### config.mk
export PLATFORM = asap7
export DESIGN_NAME = alu_pipe
export DESIGN_NICKNAME = d
export VERILOG_FILES = /design/src/rtl/alu_pipe.sv
export SDC_FILE = /design/constraint.sdc
export NUM_CORES = 1
export LEC_CHECK = 0
export CAP_MARGIN = 20
export CORE_MARGIN = 1
export CORE_UTILIZATION = 69
export CORNER = TC
export DETAILED_ROUTE_END_ITERATION = 10
export DONT_BUFFER_PORTS = 1
export GPL_TIMING_DRIVEN = 0
export PLACE_DENSITY = 0.95
export SLEW_MARGIN = 40
export SYNTH_ARGS = -nofsm -noshare
export SYNTH_HDL_FRONTEND = slang
export SYNTH_SLANG_ARGS = --single-unit
### constraint.sdc
# times in ps, capacitances in fF
create_clock -name clk -period 455 [get_ports clk]
set_input_delay 22.75 -clock clk [delete_from_list [all_inputs] [get_ports clk]]
set_output_delay 22.75 -clock clk [all_outputs]
set_load 10 [all_outputs]
### src/rtl/alu_pipe.sv
// alu_pipe: registered execute-stage ALU with valid/ready handshakes on both
// sides and registered result/flags. Optional multiply FSM behind ALU_MUL_EN.
// Ports: clk, rst (sync, active-high); in_valid/in_ready, func[3:0], ain, bin;
//   out_valid/out_ready, result, carry, z, neg, ovf, illegal, busy.
// ALU_MUL_EN defined: opcode 1101 runs a WIDTH-step shift-add multiply.
// ALU_MUL_EN undefined: 1101 completes in one clock and reports illegal.
module alu_pipe #(
  parameter int WIDTH = 8
) (
  input  logic             clk,
  input  logic             rst,
  input  logic             in_valid,
  output logic             in_ready,
  input  logic [3:0]       func,
  input  logic [WIDTH-1:0] ain,
  input  logic [WIDTH-1:0] bin,
  output logic             out_valid,
  input  logic             out_ready,
  output logic [WIDTH-1:0] result,
  output logic             carry,
  output logic             z,
  output logic             neg,
  output logic             ovf,
  output logic             illegal,
  output logic             busy
);

  localparam int M = WIDTH - 1;
  localparam logic [3:0] OP_MUL = 4'b1101;

  logic [WIDTH:0] ea, eb;
  logic [WIDTH:0] add_r, sub_r, rsub_r;
  logic [WIDTH:0] inc_r, dec_r;

  assign ea     = {1'b0, ain};
  assign eb     = {1'b0, bin};
  assign add_r  = ea + eb;
  assign sub_r  = ea - eb;
  assign rsub_r = eb - ea;
  assign inc_r  = ea + (WIDTH+1)'(1);
  assign dec_r  = ea - (WIDTH+1)'(1);

  function automatic logic
    ovf_add(logic a, logic b, logic r);
    return (a == b) && (r != a);
  endfunction

  function automatic logic
    ovf_sub(logic a, logic b, logic r);
    return (a != b) && (r != a);
  endfunction

  logic [WIDTH-1:0] nres;
  logic             ncar;
  logic             novf;
  logic             nill;

  always_comb begin
    nres = '0;
    ncar = 1'b0;
    novf = 1'b0;
    nill = 1'b0;
    case (func)
      4'b0000: nres = ~(ain & bin);
      4'b0001: begin
        nres = add_r[M:0];
        ncar = add_r[WIDTH];
        novf = ovf_add(ain[M], bin[M], add_r[M]);
      end
      4'b0010: begin
        nres = sub_r[M:0];
        ncar = sub_r[WIDTH];
        novf = ovf_sub(ain[M], bin[M], sub_r[M]);
      end
      4'b0011: begin
        nres = inc_r[M:0];
        ncar = inc_r[WIDTH];
        novf = ovf_add(ain[M], 1'b0, inc_r[M]);
      end
      4'b0100: begin
        nres = dec_r[M:0];
        ncar = dec_r[WIDTH];
        novf = ovf_sub(ain[M], 1'b0, dec_r[M]);
      end
      4'b0101: nres = add_r[M:0];
      4'b0110: nres = sub_r[M:0];
      4'b0111: nres = ain ^ bin;
      4'b1000: nres = ~ain;
      // Equal operands xor to zero, so z reports equality.
      4'b1001: nres = ain ^ bin;
      4'b1010, 4'b1011: begin
        nres = sub_r[M:0];
        ncar = sub_r[WIDTH];
        novf = ovf_sub(ain[M], bin[M], sub_r[M]);
      end
      4'b1100: begin
        nres = rsub_r[M:0];
        ncar = rsub_r[WIDTH];
        novf = ovf_sub(bin[M], ain[M], rsub_r[M]);
      end
      4'b1101: begin
`ifndef ALU_MUL_EN
        nill = 1'b1;
`else
        nres = '0;
`endif
      end
      4'b1110, 4'b1111: nres = add_r[M:0];
    endcase
  end

  assign z   = (result == '0);
  assign neg = result[M];

  logic accept;
  assign accept = in_valid && in_ready;

`ifdef ALU_MUL_EN
  localparam int CNT_W = $clog2(WIDTH) + 1;

  typedef enum logic [1:0] {
    IDLE,
    MUL,
    HOLD
  } state_t;

  state_t               state;
  logic [2*WIDTH-1:0]   acc;
  logic [2*WIDTH-1:0]   mcand;
  logic [2*WIDTH-1:0]   acc_nx;
  logic [WIDTH-1:0]     mplier;
  logic [CNT_W-1:0]     cnt;
  logic                 last;

  assign acc_nx = mplier[0] ? acc + mcand : acc;
  assign last   = (cnt == CNT_W'(WIDTH - 1));

  assign in_ready = !rst && (state == IDLE)
                 && (!out_valid || out_ready);

  always_ff @(posedge clk) begin
    if (rst) begin
      state     <= IDLE;
      out_valid <= 1'b0;
      result    <= '0;
      carry     <= 1'b0;
      ovf       <= 1'b0;
      illegal   <= 1'b0;
      busy      <= 1'b0;
      acc       <= '0;
      mcand     <= '0;
      mplier    <= '0;
      cnt       <= '0;
    end else begin
      unique case (state)
        IDLE: begin
          if (accept && func == OP_MUL) begin
            state     <= MUL;
            busy      <= 1'b1;
            out_valid <= 1'b0;
            acc       <= '0;
            mcand     <= {{WIDTH{1'b0}}, ain};
            mplier    <= bin;
            cnt       <= '0;
          end else if (accept) begin
            out_valid <= 1'b1;
            result    <= nres;
            carry     <= ncar;
            ovf       <= novf;
            illegal   <= nill;
          end else if (out_ready) begin
            out_valid <= 1'b0;
          end
        end
        MUL: begin
          acc    <= acc_nx;
          mcand  <= mcand << 1;
          mplier <= mplier >> 1;
          cnt    <= cnt + CNT_W'(1);
          if (last) begin
            result    <= acc_nx[WIDTH-1:0];
            carry     <= |acc_nx[2*WIDTH-1:WIDTH];
            ovf       <= 1'b0;
            illegal   <= 1'b0;
            out_valid <= 1'b1;
            busy      <= 1'b0;
            state     <= out_ready ? IDLE : HOLD;
          end
        end
        HOLD: begin
          if (out_ready) begin
            out_valid <= 1'b0;
            state     <= IDLE;
          end
        end
        default: state <= IDLE;
      endcase
    end
  end
`else
  assign busy     = 1'b0;
  assign in_ready = !rst && (!out_valid || out_ready);

  always_ff @(posedge clk) begin
    if (rst) begin
      out_valid <= 1'b0;
      result    <= '0;
      carry     <= 1'b0;
      ovf       <= 1'b0;
      illegal   <= 1'b0;
    end else if (accept) begin
      out_valid <= 1'b1;
      result    <= nres;
      carry     <= ncar;
      ovf       <= novf;
      illegal   <= nill;
    end else if (out_ready) begin
      out_valid <= 1'b0;
    end
  end
`endif

endmodule

* Word level (Yosys, flattened, before mapping)
Index checks and enable logic that the tools add are counted.
** Storage, ports and cells
- Flip-flop bits (word level) :: 12
- Bits of input ports :: 24
- Output and inout port bits :: 16
- Logic and storage cells :: 61
** Operators by class
- Add/sub/neg operators :: 5
- Eq/ne operators :: 23
- Mux-type cells :: 6
- Bitwise operators :: 5
- Reduce and logical (&&, ||, !) cells :: 17
** Operators with widths (number)
- $pmux W8 S8 :: 1
- $eq A4 B4 Y1 const B :: 8
- $sub A8 B8 Y9 :: 2
- $eq A4 B3 Y1 const B :: 4
- $not A8 Y8 :: 2
- $pmux W1 S5 :: 2
- $add A8 B1 Y9 const B :: 1
- $add A8 B8 Y9 :: 1
- $sub A8 B1 Y9 const B :: 1
- $and A8 B8 Y8 :: 1
- $eq A4 B2 Y1 const B :: 2
- $logic_not A8 Y1 :: 1
- $reduce_or A4 Y1 :: 2
- $xor A8 B8 Y8 :: 1
- $logic_and A1 B1 Y1 :: 7
- $ne A1 B1 Y1 :: 7
- $eq A4 B1 Y1 const B :: 1
- $logic_not A4 Y1 :: 1
- $mux W1 :: 3
- $reduce_or A3 Y1 :: 1
- $logic_not A1 Y1 :: 2
- $reduce_bool A2 Y1 :: 1
- $reduce_or A2 Y1 :: 1
- $eq A1 B1 Y1 :: 1
- 2 further kinds :: 2

* Depth between registers and ports, before layout
Gate-level depths: netlist (run 1).
- Depth in word-level cells :: 5
- Gate-level depth with buffers :: 11
- Depth with buffers taken out :: 10

* Worst setup path before layout (run 1)
No wires, ideal clock.
- Kind :: input-to-reg
- Start point :: input port ain[0]
- End point :: register ovf
- Library setup time :: 17.4 ps
- Arrival :: 313.3 ps
- Required time :: 437.6 ps
- Path slack :: 124.3 ps
- Stages on the path :: 11
- Buffers on the path :: 1
- Cells stage by stage :: BUFx2 -> AND2x2 -> FAx1 -> INVx1 -> FAx1 -> MAJx2 -> AO221x1 -> AND4x1 -> OA21x2 -> OR3x1 -> OA21x2
** Between the ends
- Cells in the longest elaborated chain, start to end :: 4
- Elaborated cells between the ends (all ways) :: 16
- Those cells by class :: add/sub (5); eq/ne (5); mux (1); reduce/logical (5)
** RTL lines
- start, declared :: RTL line 15 : input logic [WIDTH-1:0] ain,
- $add A8 B8 Y9 (tied with other cells) :: RTL line 37 : assign add_r = ea + eb;
- $ne A1 B1 Y1 (on tied branches) :: RTL line 45, 50
- $logic_and A1 B1 Y1 (on tied branches) :: RTL line 45, 50
- $pmux W1 S5 (*) :: RTL line 63 : case (func)
- end signal, assigned :: RTL line 215 : ovf <= novf;
- end, declared :: RTL line 23 : output logic ovf,
Every way passes the cells marked *; elsewhere a longest branch is shown, timed or not.
A chain may end at the register's enable or synchronous reset.

* Worst setup path in the final report (run 1)
- Start point :: register out_valid
- End point :: register result[7]
** Between the ends
- Cells in the longest elaborated chain, start to end :: 4
** RTL lines
- start, declared :: RTL line 17 : output logic out_valid,
- start signal, assigned :: RTL line 206 : out_valid <= 1'b0;
- start signal, assigned :: RTL line 212 : out_valid <= 1'b1;
- start signal, assigned :: RTL line 218 : out_valid <= 1'b0;
- $logic_not A1 Y1 :: RTL line 202 : assign in_ready = !rst && (!out_valid || out_ready);
- $logic_or A1 B1 Y1 :: RTL line 202
- $logic_and A1 B1 Y1 :: RTL line 202
- named net in_ready :: RTL line 13 : output logic in_ready,
- $logic_and A1 B1 Y1 :: RTL line 116 : assign accept = in_valid && in_ready;
- end signal, assigned :: RTL line 213 : result <= nres;
- end, declared :: RTL line 19 : output logic [WIDTH-1:0] result,
The timed path passes the listed nets, and every way through them passes these cells.

==> flow_summary.json, run 1 <==
{
  "nets": 355,
  "yosysSeqAreaShare": 0.0995,
  "io-pin-count": 40,
  "syn_avg_cell_area_um2": 0.110,
  "cts_max_level": 1,
  "fin_cells": 378,
  "globalRouteOverflowTotal": 0,
  "die_w_um": 9.14,
  "leakagePower_nw": 28.1,
  "syn_area_um2": 35.2,
  "portBuffers": 0,
  "grt_pass1_wl_um": 1170,
  "whs_ps": 11.0,
  "cp.required_ps": 494,
  "synth_common_cells": "INVx1 (42), AO21x1 (30), AND2x2 (18), OA21x2 (18), AND3x1 (17)",
  "cts_buffers": 3,
  "num_vias": 2940,
  "fin_ws_ps": 133,
  "finalHoldViolCount": 0,
  "dp_cells": 371,
  "grt_pass1_vias": 2592,
  "yosysWarnings": 1,
  "critPathLaunchType": "register",
  "area_growth_pct": 5.89,
  "viasPerCell": 7.78,
  "synthFlopType": "DFFHQNx1",
  "rsz0062_at_grt": "false",
  "fin_setup_tns_ps": 0,
  "drv_cap": 0,
  "start_util": 0.708,
  "hp-class": "in -> reg",
  "cp.arrival_ps": 361,
  "worst-slew-pin-transition_ps": 110,
  "clock_latency_ps": 41,
  "drive_above_1_share": 0.359,
  "fin_skew_ps": 2.04,
  "clock_sinks": 12,
  "std_cell_rows": 26,
  "syn_nets": 347,
  "drt-initial-drc-count": 76,
  "register_area_um2": 3.50,
  "cts_setup_buffers": 0,
  "synthDistinctLibCells": 41,
  "wl_m4_um": 92,
  "hpwl_um": 611,
  "yosysMostFrequentCell": "INVx1",
  "cts_root_buffer": "BUFx2",
  "synth_seq_cells": 12,
  "ant_nets": 0,
  "m3_length_um": 374,
  "fin_crit_sh": 0.709,
  "globalRouteTotalUtil": 0.104,
  "pre_cts_slack_ps": 96.3,
  "firstDrtPassIters": 4,
  "status": "finished clean",
  "grt_max_degree": 11,
  "fin_util": 0.750,
  "die_area_um2": 83.5,
  "synthTopCellsByArea": "DFFHQNx1 (10%), AO21x1 (7.5%), XNOR2x2 (6.8%)",
  "remaining_drc_errors": 0,
  "fmax_ghz": 3.10,
  "path_clk_slew_ps": 23,
  "m2_length_um": 254,
  "synthArstFlopShare": 0,
  "power_density_nw_per_um2": 4230,
  "routabilityCongestion": 0.535,
  "placeableCoreArea_um2": 49.7,
  "crit_type": "reg -> reg",
  "multiInputGateArea_um2": 27.7,
  "die_y_um": 9.14,
  "setup_viol_count_final": 0,
  "yosys.area.top_type": "DFFHQNx1",
  "maxSlewHeadroom": 0.657,
  "n_antenna_cell": 0,
  "tritoncts": "done",
  "cp-end-kind": "register",
  "fill_cells": 259,
  "routedWlPerCell_um": 1.95,
  "synthCells": 319,
  "crit_fanout": 10,
  "drv_slew": 0,
  "cts.path.max_buffers": 2,
  "min_period_ps": 322,
  "yosysTopAreaCellShare": 0.0995,
  "wl_um": 738,
  "peakVddDrop_mv": 0.798
}
final timing paths:
| check | from | endpoint | slack (ps) | cells past startpoint |
|---|---|---|---|---|
| worst max-delay path | out_valid$_SDFFE_PP0P_ | result[7]$_SDFFE_PP0P_ | 133 | 7 |
| worst min-delay path | bin[1] | result[1]$_SDFFE_PP0P_ | 11 | 3 |
| worst max register to register | out_valid$_SDFFE_PP0P_ | result[7]$_SDFFE_PP0P_ | 133 | 7 |
| worst min register to register | carry$_SDFFE_PP0P_ | carry$_SDFFE_PP0P_ | 69 | 2 |
stage by stage:
step	instance area, um^2	total power [mW]
after floorplan	35.2	0.129
after global placement	36.7	0.135
after detailed placement	36.7	0.136
after CTS	37.2	0.157
after global routing	37.2	0.162
final	37.2	0.158
per-layer routing:
layer / GRT usage / up-vias / share of wire
M7: 0 / - / 0
M6: 0 / 0 / 0
M2: 0.231 / 1585 / 0.34
M4: 0.0230 / 20 / 0.12
M5: 0.0225 / 0 / 0.023
M1: - / 1140 / -
M3: 0.220 / 195 / 0.51
state kept, by name, indices dropped and copies added, names as in the netlist:
name / flops
illegal: 1
out_valid: 1
carry: 1
ovf: 1
result: 8
critical path: stages, from the launching register on:
cell and delay [ps]:
DFFHQNx1 59, NOR2x1 20, NOR2x1 56, NAND2x1 54, OR2x4 47, OR4x1 37, AO21x1 23, OA21x2 23
repair_timing:
action                                  in CTS  in global routing
gates resized for setup                      0                  0
endpoints found under the setup margin       0                  0
hold buffers                                 3                  0
hold endpoints to repair                     2                  0
cells by family (layout without fill, tap and decap cells):
kind of cell | Yosys count | count (layout) | synth area share
simple gates | 97 | 97 | 0.251
other cells | 1 | 1 | 0.00124
fa+ha+maj | 17 | 17 | 0.0718
compound gates | 104 | 104 | 0.355
xor+xnor | 24 | 24 | 0.110
flops | 12 | 12 | 0.0995
buf+inv | 64 | 71 | 0.111
final cells by class:
class                           instances  share of cell area
Buffer                                 19              0.0505
Clock buffer                            4             0.00901
Inverter                               45              0.0541
Multi-Input combinational cell        242               0.745
Sequential cell                        12              0.0940
Tap cell                               52              0.0407
Tie cell                                1             0.00118
Timing Repair Buffer                    3             0.00588
power by group:
group / switching [mW] / total [mW] / internal [mW]
combinational: 0.0555 / 0.0994 / 0.0439
sequential: 0.00167 / 0.0369 / 0.0352
clock: 0.0106 / 0.0213 / 0.0107
cells in the final DEF, fill, tap and decap left out, types with 6 or more instances in the layout:
cell,n
AND2x2,18
AND3x1,17
AO21x1,30
AO221x1,16
AO22x1,7
AOI21x1,6
BUFx2,13
DFFHQNx1,12
INVx1,42
MAJx2,13
NAND2x1,16
NOR2x1,14
OA21x2,18
OAI21x1,7
OR2x2,6
OR3x1,11
XNOR2x2,15
XOR2x2,7
No activity file was read; power rests on OpenSTA's default activity.
==> run 2: changes to the inputs <==
Settings changed: ABC_AREA set to 1, CORE_UTILIZATION 69 to 59, PLACE_DENSITY 0.95 to 0.92.
Clock period 455 ps to 290 ps, I/O delays scaled along.
==> run 2 against run 1 <==
  * Clock skew is 1.1 ps higher
  * Non-clock buffer count is 3 lower
  * Hold slack worse by 8.6 ps
  * Clock-buffer cell count stayed put
  * Fmax is 17% higher
  * Sequential share of layout area is 1.3 points lower
  * Critical path type unchanged
  * Worst setup slack worse by 120 ps
  * Final cell count is 22% higher
  * Power is 70% higher
  * Combinational power is 77% higher
==> flow_summary.json, run 2 <==
{
  "viasPerCell": 6.90,
  "std_cell_rows": 30,
  "num_vias": 3197,
  "drv_cap": 0,
  "yosysWarnings": 1,
  "critPathMostFrequentCell": "INVx1",
  "cts.path.max_buffers": 2,
  "cp.arrival_ps": 307,
  "synthTopCellsByArea": "NOR2x1 (12%), NAND2x1 (12%), AOI21x1 (9.1%)",
  "hpwl_um": 714,
  "syn_avg_cell_area_um2": 0.104,
  "cp.required_ps": 322,
  "register_area_um2": 3.50,
  "routabilityCongestion": 0.572,
  "fin_crit_sh": 0.948,
  "status": "finished clean",
  "globalRouteOverflowTotal": 0,
  "start_util": 0.611,
  "drt-initial-drc-count": 51,
  "leakagePower_nw": 32.5,
  "cts_root_buffer": "BUFx2",
  "globalRouteTotalUtil": 0.0935,
  "grt_pass1_wl_um": 1330,
  "crit-reg2reg-launch": "out_valid$_SDFFE_PP0P_",
  "synthDistinctLibCells": 38,
  "clock_latency_ps": 41,
  "critPathLaunchType": "register",
  "hp-start": "rst",
  "cts_buffers": 3,
  "whs_ps": 2.36,
  "die_y_um": 10.3,
  "worst-slew-pin-transition_ps": 103,
  "power_density_nw_per_um2": 6170,
  "top_register": "result",
  "slowest_stage": "DFFHQNx1",
  "yosysSeqAreaShare": 0.0856,
  "finalHoldViolCount": 0,
  "mostFrequentLayoutCell": "INVx1",
  "cp-end-kind": "register",
  "syn_area_um2": 40.9,
  "crit_type": "reg -> reg",
  "path_clk_slew_ps": 24,
  "rsz0062_at_grt": "false",
  "tritoncts": "done",
  "reg2reg_depth": 7,
  "routedWlPerCell_um": 1.73,
  "remaining_drc_errors": 0,
  "hp-class": "in -> reg",
  "area_growth_pct": 6.14,
  "min_period_ps": 275,
  "holdPathStages": 3,
  "fmax_ghz": 3.64,
  "critPathMaxStageDelay_ps": 58,
  "fill_cells": 348,
  "syn_nets": 422,
  "most-common-layout-cells": "INVx1 (57), NAND2x1 (55), NOR2x1 (55)",
  "synth_seq_cells": 12,
  "synth_common_cells": "INVx1 (57), NOR2x1 (56), NAND2x1 (55)",
  "grt_pass1_vias": 2947,
  "critPathLaunch": "out_valid$_SDFFE_PP0P_",
  "die_area_um2": 107,
  "fin_util": 0.648,
  "portBuffers": 0,
  "setup_viol_count_final": 0,
  "n_antenna_cell": 0,
  "fin_skew_ps": 3.16,
  "yosysMostFrequentCell": "INVx1",
  "crit_chain": "NOR2x1 -> NOR2x2 -> NAND2x1 -> INVx1 -> OA21x2 -> INVx1 -> OA211x2",
  "r2r_end": "illegal$_SDFFE_PP0P_",
  "pre_cts_slack_ps": -14.4,
  "yosysTopAreaCellShare": 0.120,
  "synthCells": 394,
  "clock_sinks": 12,
  "maxSlewHeadroom": 0.679,
  "cts_max_level": 1,
  "peakVddDrop_mv": 1.77,
  "grt_max_degree": 11,
  "crit_fanout": 9,
  "multiInputGateArea_um2": 32.7,
  "largest_register_ffs": 8,
  "io-pin-count": 40,
  "synthArstFlopShare": 0,
  "worstSetupEndpoint": "illegal$_SDFFE_PP0P_",
  "drive_above_1_share": 0.231,
  "nets": 432,
  "ant_nets": 0,
  "placeableCoreArea_um2": 66.9,
  "yosys.area.top_type": "NOR2x1",
  "wl_um": 799,
  "die_w_um": 10.3,
  "r2r_slack_ps": 15,
  "drv_slew": 0,
  "synthFlopType": "DFFHQNx1",
  "fin_ws_ps": 15.1,
  "firstDrtPassIters": 3
}
run 2: changes by cell type in the layout (fill, tap and decap cells not counted), moves of 9 or more:
| cell | before | now |
|---|---|---|
| AND3x1 | 17 | 8 |
| AO21x1 | 30 | 21 |
| AO221x1 | 16 | 0 |
| AOI21x1 | 6 | 32 |
| INVx1 | 42 | 57 |
| MAJx2 | 13 | 1 |
| NAND2x1 | 16 | 55 |
| NOR2x1 | 14 | 55 |
| OAI21x1 | 7 | 31 |
| XNOR2x2 | 15 | 4 |
run 2: how the worst min path moves through the flow:
| stage | endpoint |
|---|---|
| after global routing | result[2]$_SDFFE_PP0P_ |
| after detailed placement | out_valid$_SDFFE_PP0P_ |
| after global placement | out_valid$_SDFFE_PP0P_ |
| after floorplan | out_valid$_SDFFE_PP0P_ |
| after CTS | result[2]$_SDFFE_PP0P_ |
| final | result[2]$_SDFFE_PP0P_ |
run 2: metrics by stage:
step	std cells	TNS, ps	power [mW]	instance area, um^2
final	463	0	0.268	43.4
after floorplan	394	0	0.221	40.9
after CTS	463	0	0.268	43.4
after detailed placement	454	-60.2	0.235	42.6
after global placement	454	-36.4	0.232	42.6
after global routing	463	0	0.277	43.4
run 2: area by class of cell:
| class | instances | share of cell area |
|---|---|---|
| multi-input combinational | 302 | 0.755 |
| sequential | 12 | 0.0807 |
| inverter | 65 | 0.0686 |
| tap | 60 | 0.0403 |
| buffer | 14 | 0.0387 |
| timing repair buffer | 5 | 0.00840 |
| clock buffer | 4 | 0.00773 |
| tie | 1 | 0.00101 |
run 2: worst max-delay path, delay by kind of cell (launching register included):
kind            cells  cell delay, ps
simple gates        3             106
flops               1              58
compound gates      2              56
buf+inv             2              42
run 2: cell families (layout without fill, tap and decap cells):
family / count (synthesis) / in the layout / share of synthesized area
and+or+nand+nor: 164 / 164 / 0.388
AOI/OAI and AO/OA: 115 / 115 / 0.317
buffers and inverters: 79 / 88 / 0.114
xor gates and xnor gates: 18 / 18 / 0.0710
DFF: 12 / 12 / 0.0856
adders and majority gates: 5 / 5 / 0.0232
other: 1 / 1 / 0.00107
run 2: per-layer routing:
layer  wire length, um  vias up  track usage
M1                   -     1276            -
M2                 279     1699        0.217
M3                 402      206        0.193
M4                 101       16       0.0198
M5                  16        0       0.0195
M6                   0        0            0
M7                   0        -            0
run 2: timing repair:
item                                   CTS  global route
resized for setup                        1             0
endpoints found under the hold margin    4             0
hold buffers                             5             0
setup buffers                            0             0
setup endpoints to repair                9             0
run 2: power by group:
group | switching [mW] | leakage [nW] | total, mW | internal, mW
combinational | 0.113 | 29.5 | 0.176 | 0.0631
sequential | 0.00332 | 2.72 | 0.0583 | 0.0549
clock | 0.0165 | 0.341 | 0.0334 | 0.0169
total | 0.133 | 32.5 | 0.268 | 0.135
==> run 3: changes to the inputs <==
Settings changed: CELL_PAD_IN_SITES_DETAIL_PLACEMENT set to 0, CELL_PAD_IN_SITES_GLOBAL_PLACEMENT set to 1, CORE_UTILIZATION 59 to 44, PLACE_DENSITY 0.92 to 0.91.
==> run 3 against run 2 <==
  * Fmax shrank 1.4%
  * Clock power shrank 3%
  * Clock-buffer cell count unchanged
  * Hold slack barely moved
  * Routed wire length increased by 4.6%
  * Clock skew is 0.45 ps lower
  * Worst setup slack worse by 3.8 ps
  * Global-route usage fell by 1.6 points
  * Core utilization is 16 points lower
  * Die area increased by 27%
  * Register-to-register slack got worse by 4 ps
  * Critical endpoint unchanged
  * Largest cell class unchanged
  * Highest routed layer unchanged
==> flow_summary.json, run 3 (same netlist as run 2, synthesis figures left out) <==
{
  "drv_slew": 0,
  "hpwl_um": 750,
  "mostFrequentLayoutCell": "INVx1",
  "m3_length_um": 403,
  "clock_sinks": 12,
  "min_period_ps": 279,
  "remaining_drc_errors": 0,
  "crit_type": "reg -> reg",
  "nets": 432,
  "grt_pass1_vias": 2962,
  "crit_fanout": 9,
  "drt-initial-drc-count": 38,
  "firstDrtPassIters": 3,
  "die_w_um": 11.6,
  "maxSlewHeadroom": 0.680,
  "cp.arrival_ps": 310,
  "status": "finished clean",
  "critPathMostFrequentCell": "INVx1",
  "fin_skew_ps": 2.71,
  "setup_viol_count_final": 0,
  "top_register": "result",
  "reg2reg_depth": 7,
  "portBuffers": 0,
  "n_antenna_cell": 0,
  "placeableCoreArea_um2": 90.3,
  "crit_chain": "NOR2x1 -> NOR2x2 -> NAND2x1 -> INVx1 -> OA21x2 -> INVx1 -> OA211x2",
  "area_growth_pct": 6.85,
  "holdPathStages": 4,
  "critPathLaunchType": "register",
  "grt_max_degree": 11,
  "globalRouteTotalUtil": 0.0772,
  "cts_max_level": 1,
  "io-pin-count": 40,
  "leakagePower_nw": 32.5,
  "power_density_nw_per_um2": 6120,
  "tritoncts": "done",
  "cts_buffers": 3,
  "clock_latency_ps": 40,
  "whs_ps": 2.40,
  "start_util": 0.452,
  "viasPerCell": 6.53,
  "topRoutingLayerUsed": "M5",
  "worst-slew-pin-transition_ps": 102,
  "fin_ws_ps": 11.4,
  "cp-end-kind": "register",
  "grt_pass1_wl_um": 1390,
  "peakVddDrop_mv": 2.38,
  "cp.required_ps": 321,
  "fmax_ghz": 3.59,
  "drive_above_1_share": 0.231,
  "ant_nets": 0,
  "rsz0062_at_grt": "false",
  "wl_m4_um": 71,
  "routabilityCongestion": 0.597,
  "fin_crit_sh": 0.961,
  "slowest_stage": "DFFHQNx1",
  "cts_root_buffer": "BUFx2",
  "largest_register_ffs": 8,
  "die_area_um2": 135,
  "num_vias": 3089,
  "routedWlPerCell_um": 1.77,
  "most-common-layout-cells": "INVx1 (57), NAND2x1 (55), NOR2x1 (55)",
  "path_clk_slew_ps": 22,
  "hp-class": "in -> reg",
  "std_cell_rows": 35,
  "cts_setup_buffers": 0,
  "cts.path.max_buffers": 2,
  "finalHoldViolCount": 0,
  "drv_cap": 0,
  "critPathMaxStageDelay_ps": 58,
  "pre_cts_slack_ps": -16.0,
  "m2_length_um": 342,
  "wl_um": 836,
  "die_y_um": 11.6,
  "globalRouteOverflowTotal": 0
}
run 3: cell counts in the layout (fill, tap and decap cells not counted):
Identical to the previous run, type by type.
run 3: cell type report:
class                           instances  area, um^2
Fill cell                             524        46.7
Multi-Input combinational cell        302        32.7
Sequential cell                        12        3.50
Inverter                               65        2.97
Tap cell                               70        2.04
Buffer                                 14        1.68
Timing Repair Buffer                    5       0.365
Clock buffer                            4       0.335
Tie cell                                1      0.0437
run 3: metal layers:
layer  vias up  global-route usage
M1        1275                   -
M2        1649               0.185
M3         148               0.157
M4          17              0.0166
M5           0              0.0141
M6           0                   0
M7           -                   0
run 3: per-stage QoR:
stage | cell area, um^2 | setup TNS (ps) | instances | utilization | power (mW)
finish | 43.7 | 0 | 473 | 0.483 | 0.267
detailed placement | 42.9 | -71.2 | 464 | 0.475 | 0.235
global placement | 42.9 | -61.4 | 464 | 0.475 | 0.234
CTS | 43.7 | 0 | 473 | 0.483 | 0.268
global route | 43.7 | 0 | 473 | 0.483 | 0.278
floorplan | 40.9 | 0 | 394 | - | 0.221
run 3: final timing paths:
| path | from | to | slack, ps |
|---|---|---|---|
| max reg2reg | out_valid$_SDFFE_PP0P_ | illegal$_SDFFE_PP0P_ | 11 |
| max | out_valid$_SDFFE_PP0P_ | illegal$_SDFFE_PP0P_ | 11 |
| min reg2reg | carry$_SDFFE_PP0P_ | carry$_SDFFE_PP0P_ | 67 |
| min | bin[0] | result[0]$_SDFFE_PP0P_ | 2 |
run 3: repair_timing:
item	4_1_cts	5_1_grt
gates resized for setup	1	0
setup endpoints to repair	9	0
hold endpoints to repair	4	0
hold buffers	5	0
run 3: critical path: cells and delay by family, from the launching register on:
family          cells  cell delay [ps]
compound gates      2               57
flops               1               58
buf+inv             2               45
simple gates        3              106
run 3: where the power goes:
group | total (mW) | internal [mW] | switching (mW)
logic | 0.177 | 0.0631 | 0.113
clock network | 0.0325 | 0.0169 | 0.0157
registers | 0.0583 | 0.0550 | 0.00332
total | 0.267 | 0.135 | 0.132
